## src/rtl/sram_arbiter.sv

```systemverilog
// Two-requester (IF/DM) arbiter in front of one synchronous SRAM port; DM-priority with IF anti-starvation by default.
// Define SRAM_ARB_RR_EN to replace fixed priority with a 1-bit round-robin pointer.
module sram_arbiter (
    input  logic        clk,
    input  logic        resetn,
    input  logic        if_req,
    input  logic [31:0] if_addr,
    output logic        if_gnt,
    output logic        if_valid,
    output logic [31:0] if_rdata,
    input  logic        dm_req,
    input  logic        dm_we,
    input  logic [1:0]  dm_size,
    input  logic [31:0] dm_addr,
    input  logic [31:0] dm_wdata,
    output logic        dm_gnt,
    output logic        dm_valid,
    output logic        dm_err,
    output logic [31:0] dm_rdata,
    output logic        sram_en,
    output logic [3:0]  sram_wen,
    output logic [31:0] sram_addr,
    output logic [31:0] sram_wdata,
    input  logic [31:0] sram_rdata
);
    localparam int unsigned DW = 32;

    typedef enum logic [1:0] {
        TAG_NONE = 2'd0,
        TAG_IF   = 2'd1,
        TAG_DM   = 2'd2
    } tag_e;

    tag_e tag_q, tag_d;
    logic err_q, err_d;
    logic zero_q, zero_d;
    logic dm_mis_c;
    logic if_wins_c;
    logic unused_c;

    assign unused_c = ^if_addr[1:0];

    // DM alignment check by access size
    always_comb begin
        dm_mis_c = 1'b0;
        case (dm_size)
            2'b00:   dm_mis_c = 1'b0;
            2'b01:   dm_mis_c = dm_addr[0];
            2'b10:   dm_mis_c = |dm_addr[1:0];
            default: dm_mis_c = 1'b1;
        endcase
    end

`ifdef SRAM_ARB_RR_EN
    // rr_q=1: IF wins the next contested cycle
    logic rr_q, rr_d;

    assign if_wins_c = rr_q;

    always_comb begin
        rr_d = rr_q;
        if (if_gnt)      rr_d = 1'b0;
        else if (dm_gnt) rr_d = 1'b1;
    end

    always_ff @(posedge clk or negedge resetn) begin
        if (!resetn) rr_q <= 1'b1;
        else         rr_q <= rr_d;
    end
`else
    // boost_q is set one cycle after the counter saturates while IF is still denied
    logic [1:0] starve_q, starve_d;
    logic       boost_q, boost_d;

    assign if_wins_c = boost_q;

    always_comb begin
        starve_d = starve_q;
        boost_d  = boost_q;
        if (!if_req || if_gnt) begin
            starve_d = 2'd0;
            boost_d  = 1'b0;
        end else if (starve_q == 2'd3) begin
            boost_d  = 1'b1;
        end else begin
            starve_d = starve_q + 2'd1;
        end
    end

    always_ff @(posedge clk or negedge resetn) begin
        if (!resetn) begin
            starve_q <= 2'd0;
            boost_q  <= 1'b0;
        end else begin
            starve_q <= starve_d;
            boost_q  <= boost_d;
        end
    end
`endif

    // Issue-cycle grant and SRAM command
    always_comb begin
        if_gnt     = resetn & if_req & (~dm_req | if_wins_c);
        dm_gnt     = resetn & dm_req & ~if_gnt;
        sram_en    = 1'b0;
        sram_wen   = 4'b0000;
        sram_addr  = DW'(0);
        sram_wdata = DW'(0);
        if (if_gnt) begin
            sram_en   = 1'b1;
            sram_addr = {if_addr[31:2], 2'b00};
        end else if (dm_gnt && !dm_mis_c) begin
            sram_en   = 1'b1;
            sram_addr = {dm_addr[31:2], 2'b00};
            if (dm_we) begin
                case (dm_size)
                    2'b00: begin
                        sram_wen   = 4'b0001 << dm_addr[1:0];
                        sram_wdata = {4{dm_wdata[7:0]}};
                    end
                    2'b01: begin
                        sram_wen   = dm_addr[1] ? 4'b1100 : 4'b0011;
                        sram_wdata = {2{dm_wdata[15:0]}};
                    end
                    default: begin
                        sram_wen   = 4'b1111;
                        sram_wdata = dm_wdata;
                    end
                endcase
            end
        end
    end

    always_comb begin
        tag_d  = TAG_NONE;
        err_d  = 1'b0;
        zero_d = 1'b0;
        if (if_gnt) begin
            tag_d = TAG_IF;
        end else if (dm_gnt) begin
            tag_d  = TAG_DM;
            err_d  = dm_mis_c;
            zero_d = dm_mis_c | dm_we;
        end
    end

    always_ff @(posedge clk or negedge resetn) begin
        if (!resetn) begin
            tag_q  <= TAG_NONE;
            err_q  <= 1'b0;
            zero_q <= 1'b0;
        end else begin
            tag_q  <= tag_d;
            err_q  <= err_d;
            zero_q <= zero_d;
        end
    end

    // Response decode; read data is the raw SRAM word arriving this cycle
    assign if_valid = (tag_q == TAG_IF);
    assign dm_valid = (tag_q == TAG_DM);
    assign dm_err   = dm_valid & err_q;
    assign if_rdata = if_valid ? sram_rdata : DW'(0);
    assign dm_rdata = (dm_valid && !zero_q) ? sram_rdata : DW'(0);

endmodule

```

## config.mk

```make
export PLATFORM = ihp-sg13g2
export DESIGN_NAME = sram_arbiter
export DESIGN_NICKNAME = d
export VERILOG_FILES = /design/src/rtl/sram_arbiter.sv
export SDC_FILE = /design/constraint.sdc
export NUM_CORES = 1
export LEC_CHECK = 0
export BUFFER_PORTS_ARGS = -buffer_cell sg13g2_buf_2
export CORE_UTILIZATION = 37
export CTS_BUF_LIST = sg13g2_buf_16
export CTS_CLUSTER_DIAMETER = 200
export DETAILED_ROUTE_END_ITERATION = 12
export PLACE_DENSITY = 0.81
export SLEW_MARGIN = 20
export SYNTH_ARGS = -nofsm -noshare
export SYNTH_HDL_FRONTEND = slang
export SYNTH_SLANG_ARGS = --single-unit
```

## constraint.sdc

```tcl
create_clock -name clk -period 1.7 [get_ports clk]
set_clock_uncertainty 0.2 [all_clocks]
set_input_delay 0.425 -clock clk [delete_from_list [all_inputs] [get_ports clk]]
set_output_delay 0.425 -clock clk [all_outputs]
set_load 0.01 [all_outputs]
```

[Word level (Yosys, flattened, before mapping)]
Index checks and enable logic that the tools add are counted.
Storage, ports and cells
  register bits: 7
  input bits: 135
  output and inout port bits: 138
  logic and storage cells: 57
Operators by class
  bitwise logic cells: 9
  reductions and logical operators: 9
  shift-type cells: 1
  multiplexer cells: 26
  $add $sub $neg: 1
  equality and inequality tests: 6
Operators by type and width (count)
  $mux W32: 7
  $pmux W32 S2: 1
  $mux W4: 4
  $mux W1: 8
  $mux W2: 4
  $pmux W4 S2: 1
  $eq A2 B2 Y1 const B: 3
  $and A1 B1 Y1: 5
  $eq A2 B1 Y1 const B: 2
  $shl A1 B2 Y4 const A: 1
  $logic_not A1 Y1: 3
  $pmux W1 S3: 1
  $add A2 B1 Y2 const B: 1
  $logic_and A1 B1 Y1: 2
  $logic_not A2 Y1: 1
  $ne A2 B2 Y1 const B: 1
  $not A1 Y1: 2
  $or A1 B1 Y1: 2
  $reduce_bool A2 Y1: 1
  $reduce_or A2 Y1: 1
  $logic_or A1 B1 Y1: 1

[Logic depth before layout (Yosys ltp)]
Gate-level depths: netlist of the first run.
  word-level depth: 8
  mapped depth: 6
  mapped depth without buffers: 3

[Worst setup path before layout of the first run]
No wires, ideal clock.
  kind: input port to output port
  from: input port dm_size[0]
  to: output port sram_addr[14]
  buffers on the path: 3
  required time: 1075 ps
  slack: -59 ps
  arrival time: 1134 ps
  cell stages on the path: 6
  path through: buf_8 -> or3_1 -> a221oi_1 -> buf_2 -> buf_8 -> a21o_1
Between the ends
  longest elaborated chain between the ends: 6
  elaborated cells between the ends (all ways): 8
  those cells by class: 2 x eq/ne; 3 x mux; 3 x reduce/logical
RTL lines
  start, declared: RTL line 13  | input logic [1:0] dm_size,
  $eq A2 B2 Y1 (tied with other cells): RTL line 46  | case (dm_size)
  $pmux W1 S3 *: RTL line 46
  $logic_not A1 Y1 *: RTL line 112  | end else if (dm_gnt && !dm_mis_c) begin
  $logic_and A1 B1 Y1 *: RTL line 112
  $mux W32 *: RTL line 112
  $mux W32 *: RTL line 109  | if (if_gnt) begin
  end, declared: RTL line 22  | output logic [31:0] sram_addr,
Mark *: on every way between the ends. The rest lies on a longest branch, timed or not.

[Worst setup path in the final report of the first run]
  from: input port dm_addr[1]
  to: output port sram_addr[6]
Between the ends
  longest elaborated chain between the ends: 6
RTL lines
  start, declared: RTL line 14  | input logic [31:0] dm_addr,
  $reduce_or A2 Y1: RTL line 49  | 2'b10: dm_mis_c = |dm_addr[1:0];
  $pmux W1 S3: RTL line 46
  $logic_not A1 Y1: RTL line 112
  $logic_and A1 B1 Y1: RTL line 112
  $mux W32: RTL line 112
  $mux W32: RTL line 109
Every way passes these cells.

==> run metrics, run 1 <==
total gr overflow=0; P_int=0.798 mW; CP max-delay cell=or3_1; final hold violations=0; Diodes inserted=0; GP Congestion=0.638; part of the cycle the worst path needs=113%; initial DRC count=290; Final setup viols=63; Post-CTS Hold Buffers=0; vias in the first global route=3162; RSZ-0062 raised after global routing=yes; Via density=5.35; crit-path max FO=7; Critical Path AT=1.29 ns; Hold WC Path Type=reg -> reg; WP buf/inv=5; Setup TNS=-8.63 ns; Port Buffers=268; Leak=197 nW; Sw Share=27.7%; vias post-DR=3373; max-fanout violation count=0; # Taps=0; CP max stage delay=0.17 ns; clock latency at the later pin of the worst-skew pair=0.12 ns; TritonCTS clock tree=built; Core Area=9120 um^2; power per cell area=155 nW/um^2; fmax=522 MHz; htree depth=1; Slew Limit Fails=0; Antenna Nets Post-Route=0; Nets=767; CP delay by family, top=buffers and inverters; share of layout cells above drive strength 1=55.2%; top_reg_cell synth=dfrbpq_1; first-pass GRT wire length=24.1 mm; 1st-pass router iterations=5; fin crit period=1.92 ns; Worst R2R Setup Slack=0.61 ns; initial antenna violation count=0; violated checks=setup timing; die area=17500 um^2; crit path launch type=input pin; # rows=25; worst vdd ir=0.00376 V; Max Cap Viol=0; Crit path required time=1.07 ns; Comb pwr share=49.8%; Worst Setup Slack, final=-0.216 ns; CTS Buffer Depth=2; total CTS buffers=3; CP endpoint kind=output port; dpl hpwl=14.4 mm; Post-Syn Area per Cell=11.2 um^2; clock share of power=28.7%; post-synthesis register bit count=7; Crit Path Category=in -> out; register share of total power=21.5%; synth warn=1; Root Buffer=buf_16; Initial Utilization=38.3%; GR Util All Layers=12.5%; hold depth=1; library cells used by synthesis=25; crit-path cells=buf_16 > or3_1 > a221oi_1 > buf_2 > buf_8 > buf_1 > a21o_1 > buf_2; Mapped Cells=312; DRT Wirelength=17.2 mm; Sw Pwr=0.306 mW; Crit. path cell count=8; Area Growth Syn to Fin=105%; Slew HR=92.2%; Seq/Total Area, Yosys=9.82%; largest net degree at the start of global routing=9; Clk pin slew, worst setup/hold paths=0.02 ns; Ports=273; Tot Pwr=1.10 mW; die width=132 um; Post-Synthesis Cell Area=3490 um^2; status=finished, violations left; Residual DRC=0; DIE HEIGHT=132 um; CP dominant cell by count=buf_2; Avg WL per Cell=27.3 um; Reg2Reg Depth=5; Final Util=78.4%; Worst Tran Pin Value=0.196 ns; CTS sink cnt=7
-- sequential cells by signal (all words and copies together) (netlist names) --
name	cells
zero_q	1
tag_q	2
starve_q	2
boost_q	1
err_q	1
-- path summary, 6_finish.rpt --
path                                           endpoint               startpoint
worst max-delay path                       sram_addr[6]               dm_addr[1]
worst min-delay path            starve_q[0]$_DFFE_PN0P_  starve_q[0]$_DFFE_PN0P_
worst max register to register       tag_q[0]$_DFF_PN0_      boost_q$_DFFE_PN0P_
worst min register to register  starve_q[0]$_DFFE_PN0P_  starve_q[0]$_DFFE_PN0P_
max in group asynchronous       starve_q[1]$_DFFE_PN0P_                   resetn
min in group asynchronous            tag_q[0]$_DFF_PN0_                   resetn
-- synth_stat cells, drive strengths merged (2+ instances only) --
cell	number	area, um^2
a21o	32	406
a21oi	14	127
and2	68	617
and4	30	435
buf	40	381
dfrbpq	7	343
inv	21	114
mux2	16	290
nand2	2	14.5
nand2b	9	81.6
nor2b	17	154
nor3	34	308
o21ai	11	99.8
or2	2	18.1
-- cell usage in the layout, fill, tap and decap left out --
master	Yosys	routed
nand2_2	0	1
and3_1	1	1
buf_2	5	277
buf_16	0	8
tielo	1	2
xor2_1	1	1
buf_1	30	49
a21o_1	32	32
nor4_2	0	1
nor3_2	0	34
or3_1	1	1
nor2b_1	17	15
nand2_1	2	1
buf_8	5	20
mux2_1	16	16
dfrbpq_1	7	7
nand4_1	1	1
inv_1	21	22
nand3_1	1	1
and2_2	0	1
and2_1	68	67
nor2_1	1	1
or2_1	2	2
nand2b_1	9	9
a21oi_2	0	1
a221oi_1	1	1
o21ai_1	11	11
nor2b_2	0	2
and4_1	30	30
buf_4	0	3
a21oi_1	14	13
-- repair_timing --
action	4_1_cts	5_1_grt
pin swaps	39	13
setup buffers	3	7
endpoints found under the setup margin	75	76
resized for setup	59	18
-- worst reg2reg max path, stage delays in order, from the launching register on --
cell      delay [ns]
dfrbpq_1        0.21
nand2b_1        0.11
buf_2           0.12
buf_8           0.09
and3_1          0.16
buf_1           0.08
-- power by group through the flow --
| stage | Clock (mW) | Sequential (mW) | Combinational [mW] |
|---|---|---|---|
| finish | 0.317 | 0.237 | 0.550 |
| global route | 0.331 | 0.238 | 0.588 |
| CTS | 0.321 | 0.237 | 0.515 |
| detailed placement | 0 | 0.238 | 0.466 |
| global placement | 0 | 0.238 | 0.451 |
| floorplan | 0 | 0.237 | 0.213 |
-- kinds of logic (layout without fill, tap and decap cells) --
family,count (synthesis),in the layout,share of synthesized area (%)
buf+inv,61,379,14.2
simple gates,168,168,48.5
flops,7,7,9.82
other cells,1,2,0.208
mux,16,16,8.32
compound gates,58,58,18.6
xor+xnor,1,1,0.416
-- final cells by class --
type                       count  area [um^2]
multi-input combinational    243         2920
inverter                      21          114
clock inverter                 1         5.44
timing repair buffer         354         3610
fill                         414         1970
clock buffer                   3          136
sequential                     7          343
tie                            2         14.5
-- per-stage QoR --
step	std cells	hold WS [ns]	worst slack (ns)	cell area, um^2
final	631	0.116	-0.216	7150
after global routing	631	0.140	-0.277	7150
after CTS	624	0.112	-0.210	6920
after detailed placement	617	0.108	-0.207	6300
after global placement	617	0.0732	-0.221	6300
after floorplan	313	0.0604	-0.0294	3530
-- routing by layer --
| metal | global-route usage (%) | vias to the layer above | wire [um] |
|---|---|---|---|
| Metal1 | - | 1710 | - |
| Metal2 | 32.8 | 1527 | 8880 |
| Metal3 | 18.8 | 136 | 7470 |
| Metal4 | 0.135 | 0 | 853 |
| Metal5 | 0 | - | 0 |
(Power assumes the default switching activity.)
==> run 2: changes to the inputs <==
- CTS_BUF_LIST: sg13g2_buf_16 -> sg13g2_buf_8
==> run 2 against run 1 <==
Effect of this change:
- critical path depth is the same
- combinational power is essentially flat
- the flow still finishes with violations (setup timing)
- via count shrank 0.24%
- maximum frequency is essentially flat
- count of clock-buffer cells in the layout is the same
- highest routed layer unchanged
- die area is the same
- setup slack gained 0.0011 ns
- clock power shrank 44%
- routed wire length is essentially flat
==> run metrics, run 2 (synthesis results as in run 1) <==
Avg WL per Cell=27.3 um (about the same); Root Buffer=buf_8; # rows=25 (unchanged); Worst Tran Pin Value=0.198 ns (+0.00162 ns); Leak=200 nW (+1.4%); violated checks=setup timing; CP max stage delay=0.17 ns (about the same); Antenna Nets Post-Route=0 (unchanged); die width=132 um (unchanged); Ports=273 (unchanged); CP delay by family, top=buffers and inverters; Core Area=9120 um^2 (unchanged); Crit Path Category=in -> out; Slew HR=92.1% (about the same); 1st-pass router iterations=4 (-1); Port Buffers=268 (unchanged); final hold violations=0 (unchanged); Largest regs=starve_q: 2 flops, tag_q: 2 flops; r2r startpoint=boost_q$_DFFE_PN0P_; Post-Layout Cell Count=631 (unchanged); CTS Buffer Depth=2 (unchanged); CP startpoint=dm_addr[1]; Max Cap Viol=0 (unchanged); HP Start=starve_q[0]$_DFFE_PN0P_; Slew Limit Fails=0 (unchanged); CP endpoint kind=output port; Diodes inserted=0 (unchanged); dpl hpwl=14.4 mm (unchanged); first-pass GRT wire length=24.1 mm (-0.12%); part of the cycle the worst path needs=113% (about the same); GP Congestion=0.638 (unchanged); Setup TNS=-8.58 ns (+0.0579 ns); CTS sink cnt=7 (unchanged); DRT Wirelength=17.2 mm (about the same); most frequent cells in the layout=buf_2, and2_1, buf_1; fmax=522 MHz (about the same); initial antenna violation count=0 (unchanged); CP dominant cell by count=buf_2; fin crit period=1.91 ns (-0.00115 ns); worst vdd ir=0.00263 V (-30%); Via density=5.33 (-0.24%); # Taps=0 (unchanged); DIE HEIGHT=132 um (unchanged); Final setup viols=63 (unchanged); GR Util All Layers=12.4% (-0.064 points); power per cell area=136 nW/um^2 (-12%); htree depth=1 (unchanged); status=finished, violations left; Crit path required time=1.07 ns (about the same); Hold WC Path Type=reg -> reg; Post-CTS Hold Buffers=0 (unchanged); vias in the first global route=3165 (+0.095%); Clk pin slew, worst setup/hold paths=0.02 ns (about the same); total gr overflow=0 (unchanged); largest net degree at the start of global routing=9 (unchanged); Area Growth Syn to Fin=103%; clock latency at the later pin of the worst-skew pair=0.12 ns (about the same); Initial Utilization=38.3% (unchanged); Worst Setup Slack, final=-0.215 ns (+0.00115 ns); die area=17500 um^2 (unchanged); max-fanout violation count=0 (unchanged); Inst Count DP=617 (unchanged); crit-path max FO=7 (unchanged); vias post-DR=3365 (-0.24%); crit-path cells=buf_16 > or3_1 > a221oi_1 > buf_2 > buf_8 > buf_1 > a21o_1 > buf_2; RSZ-0062 raised after global routing=yes; Final Hold Slack=0.116 ns (-0.000458 ns); initial DRC count=286 (-1.4%); Residual DRC=0 (unchanged); CP max-delay cell=or3_1; TritonCTS clock tree=built; total CTS buffers=3 (unchanged); share of layout cells above drive strength 1=55.2% (unchanged); Nets=767 (unchanged); WP buf/inv=5 (unchanged); commonest non-fill, non-tap cell in the layout=buf_2; Critical Path AT=1.29 ns (about the same); design area=7080 um^2 (-0.91%); DP Area=6300 um^2 (unchanged); crit path launch type=input pin
## run 2: cell types whose count changed in the layout (fill, tap and decap cells not counted)
cell / before / now
buf_16: 8 / 5
buf_8: 20 / 23
## run 2: path summary, 6_finish.rpt
check	slack, ns	cells after the start	end
setup / recovery	-0.21	8	sram_addr[6]
hold / removal	0.12	1	starve_q[0]$_DFFE_PN0P_
setup reg to reg	0.62	5	tag_q[0]$_DFF_PN0_
hold reg to reg	0.12	1	starve_q[0]$_DFFE_PN0P_
max in group asynchronous	0.58	4	starve_q[0]$_DFFE_PN0P_
min in group asynchronous	0.70	4	tag_q[0]$_DFF_PN0_
## run 2: final cells by class
cell class / instances / area, um^2
Timing Repair Buffer: 354 / 3610
Fill cell: 416 / 2040
Multi-Input combinational cell: 243 / 2920
Inverter: 21 / 114
Sequential cell: 7 / 343
Clock inverter: 1 / 5.44
Tie cell: 2 / 14.5
Clock buffer: 3 / 70.8
## run 2: power breakdown
| group | switching (mW) | internal [mW] | total (mW) |
|---|---|---|---|
| clock network | 0.0453 | 0.131 | 0.176 |
| registers | 0.00315 | 0.234 | 0.237 |
| logic | 0.244 | 0.306 | 0.550 |
## run 2: repair_timing
item / CTS / global route
gates resized for setup: 59 / 18
gates cloned: 0 / 0
setup buffers: 3 / 7
endpoints found under the setup margin: 75 / 76
pin swaps: 39 / 13
## run 2: metrics by stage
step	total power [mW]	setup slack (ns)	utilization, %
after detailed placement	0.704	-0.207	69.1
final	0.963	-0.215	77.7
after global placement	0.689	-0.221	69.1
after floorplan	0.450	-0.0294	-
after CTS	0.931	-0.210	75.1
after global routing	1.01	-0.277	77.7
## run 2: routing by layer
metal	global-route usage (%)	vias up	part of all wire, %	routed length, um
Metal5	0	-	0	0
Metal3	18.8	121	43	7470
Metal4	0	0	3.7	642
Metal2	32.6	1537	53	9090
Metal1	-	1707	-	-
==> run 3: changes to the inputs <==
- CORE_UTILIZATION: 37 -> 40
- PLACE_DENSITY: 0.81 -> 0.87
- clock period: 1.7 -> 2.3 ns (I/O delays scaled with it)
==> run 3 against run 2 <==
Effect of this change:
- the run now ends clean
- routed wire length decreased by 10%
- global-route usage fell by 0.85 points
- utilization decreased by 5.5 points
- via count is 4.9% lower
- die area decreased by 5.5%
- hold slack worse by 0.034 ns
- count of clock-buffer cells in the layout is the same
- power is 34% lower
- sequential share of layout area rose by 0.78 points
- first-iteration DRC count shrank 16%
- combinational power is 41% lower
- critical path type unchanged
==> run metrics, run 3 (synthesis results as in run 1) <==
clock latency at the later pin of the worst-skew pair=0.12 ns (about the same); Setup TNS=0 ns (+8.58 ns); TritonCTS clock tree=built; power per cell area=104 nW/um^2 (-24%); Root Buffer=buf_8; DIE HEIGHT=128 um (-2.8%); die width=128 um (-2.8%); setup slack at placement=0.00552 ns (+0.213 ns); hold depth=1 (unchanged); die area=16500 um^2 (-5.5%); Core Area=8450 um^2 (-7.3%); Via density=5.31 (-0.46%); total gr overflow=0 (unchanged); Worst R2R Setup Slack=1.19 ns (+0.57 ns); Residual DRC=0 (unchanged); Max Cap Viol=0 (unchanged); Initial Utilization=41.3% (+3.0 points); Crit path required time=1.52 ns (+0.45 ns); 1st-pass router iterations=4 (unchanged); Avg WL per Cell=25.6 um (-6.0%); # rows=24 (-4.0%); CP endpoint kind=output port; htree depth=1 (unchanged); Crit Path Category=in -> out; part of the cycle the worst path needs=97.3%; Slew HR=88.7% (-3.4 points); initial antenna violation count=0 (unchanged); GR Util All Layers=11.6% (-0.85 points); worst vdd ir=0.00464 V (+76%); DRT Metal2 WL=7.94 mm (-13%); Post-CTS Hold Buffers=0 (unchanged); Worst Tran Pin Value=0.284 ns (+0.0858 ns); most frequent cells in the layout=buf_2, and2_1, buf_1; largest net degree at the start of global routing=9 (unchanged); max-fanout violation count=0 (unchanged); total CTS buffers=3 (unchanged); commonest non-fill, non-tap cell in the layout=buf_2; Reg2Reg Depth=4 (-1); Antenna Nets Post-Route=0 (unchanged); Worst Setup Slack, final=0.0611 ns (+0.276 ns); Clk pin slew, worst setup/hold paths=0.02 ns (about the same); design area=6090 um^2 (-14%); WL Metal4=426 um (-34%); DP Area=6010 um^2 (-4.6%); # Taps=0 (unchanged); status=completed; Diodes inserted=0 (unchanged); Largest regs=starve_q: 2 flops, tag_q: 2 flops; DRT Wirelength=15.5 mm (-10%); dpl hpwl=13.9 mm (-3.4%); vias in the first global route=3050 (-3.6%); initial DRC count=239 (-16%); CTS Buffer Depth=2 (unchanged); CTS sink cnt=7 (unchanged); Nets=739 (-3.7%); Critical Path AT=1.46 ns (+0.17 ns); Leak=196 nW (-1.6%); Port Buffers=268 (unchanged); RSZ-0062 raised after global routing=no; routed length on Metal3=7.09 mm (-5.1%); vias post-DR=3201 (-4.9%); final hold violations=0 (unchanged); Hold WC Path Type=reg -> reg; first-pass GRT wire length=21.5 mm (-11%); Slew Limit Fails=0 (unchanged); fmax=447 MHz; FILL cells=426 (+2.4%); GP Congestion=0.626 (-1.9%); fin crit period=2.24 ns; share of layout cells above drive strength 1=46.9% (-8.2 points); crit path launch type=input pin; crit-path max FO=8 (+1); Top Layer Used=Metal4; Area Growth Syn to Fin=74.6%; Final setup viols=0 (-100%); Ports=273 (unchanged)
[run 3: cell count changes in the layout (fill, tap and decap cells not counted), moves of 3 or more]
cell    change
buf_2       -3
buf_8      -20
nor3_2     -34
nor3_1     +34
buf_16      -5
[run 3: metal layers]
layer / vias to the layer above / track usage, %
Metal2: 1467 / 29.9
Metal1: 1642 / -
Metal4: 0 / 0.0289
Metal5: - / 0
Metal3: 92 / 17.7
[run 3: worst max-delay path: stages]
cell and delay, ns:
buf_2 0.08, or3_1 0.16, a221oi_1 0.15, buf_2 0.15
buf_2 0.13, a21o_1 0.12, buf_2 0.09
[run 3: layout make-up]
class                      count  area (um^2)  area share (%)
clock buffer                   3         70.8            1.16
timing repair buffer         326         2900            47.6
tie                            2         14.5           0.238
clock inverter                 1         5.44          0.0893
inverter                      21          114            1.88
sequential                     7          343            5.63
multi-input combinational    243         2650            43.4
[run 3: worst paths after layout]
kind / startpoint / end
setup / recovery: dm_addr[1] / sram_addr[7]
hold / removal: starve_q[0]$_DFFE_PN0P_ / starve_q[0]$_DFFE_PN0P_
min in group asynchronous: resetn / tag_q[1]$_DFF_PN0_
setup reg to reg: boost_q$_DFFE_PN0P_ / starve_q[1]$_DFFE_PN0P_
hold reg to reg: starve_q[0]$_DFFE_PN0P_ / starve_q[0]$_DFFE_PN0P_
max in group asynchronous: resetn / starve_q[1]$_DFFE_PN0P_
[run 3: what timing repair did]
item,in CTS,in global routing
endpoints found under the setup margin,1,13
setup buffers,0,0
gates resized for setup,1,4
[run 3: metrics by stage]
step / util (%) / instances / power [mW] / hold WS (ns)
after floorplan: - / 313 / 0.331 / 0.0604
after global placement: 71.1 / 599 / 0.487 / 0.0735
after detailed placement: 71.1 / 599 / 0.498 / 0.0780
after CTS: 72.0 / 603 / 0.629 / 0.0843
after global routing: 72.1 / 603 / 0.664 / 0.105
final: 72.1 / 603 / 0.631 / 0.0822
[run 3: where the power goes]
part / total [mW] / internal, mW / switching, mW
clock network: 0.130 / 0.0969 / 0.0333
registers: 0.175 / 0.173 / 0.00199
logic: 0.327 / 0.173 / 0.153
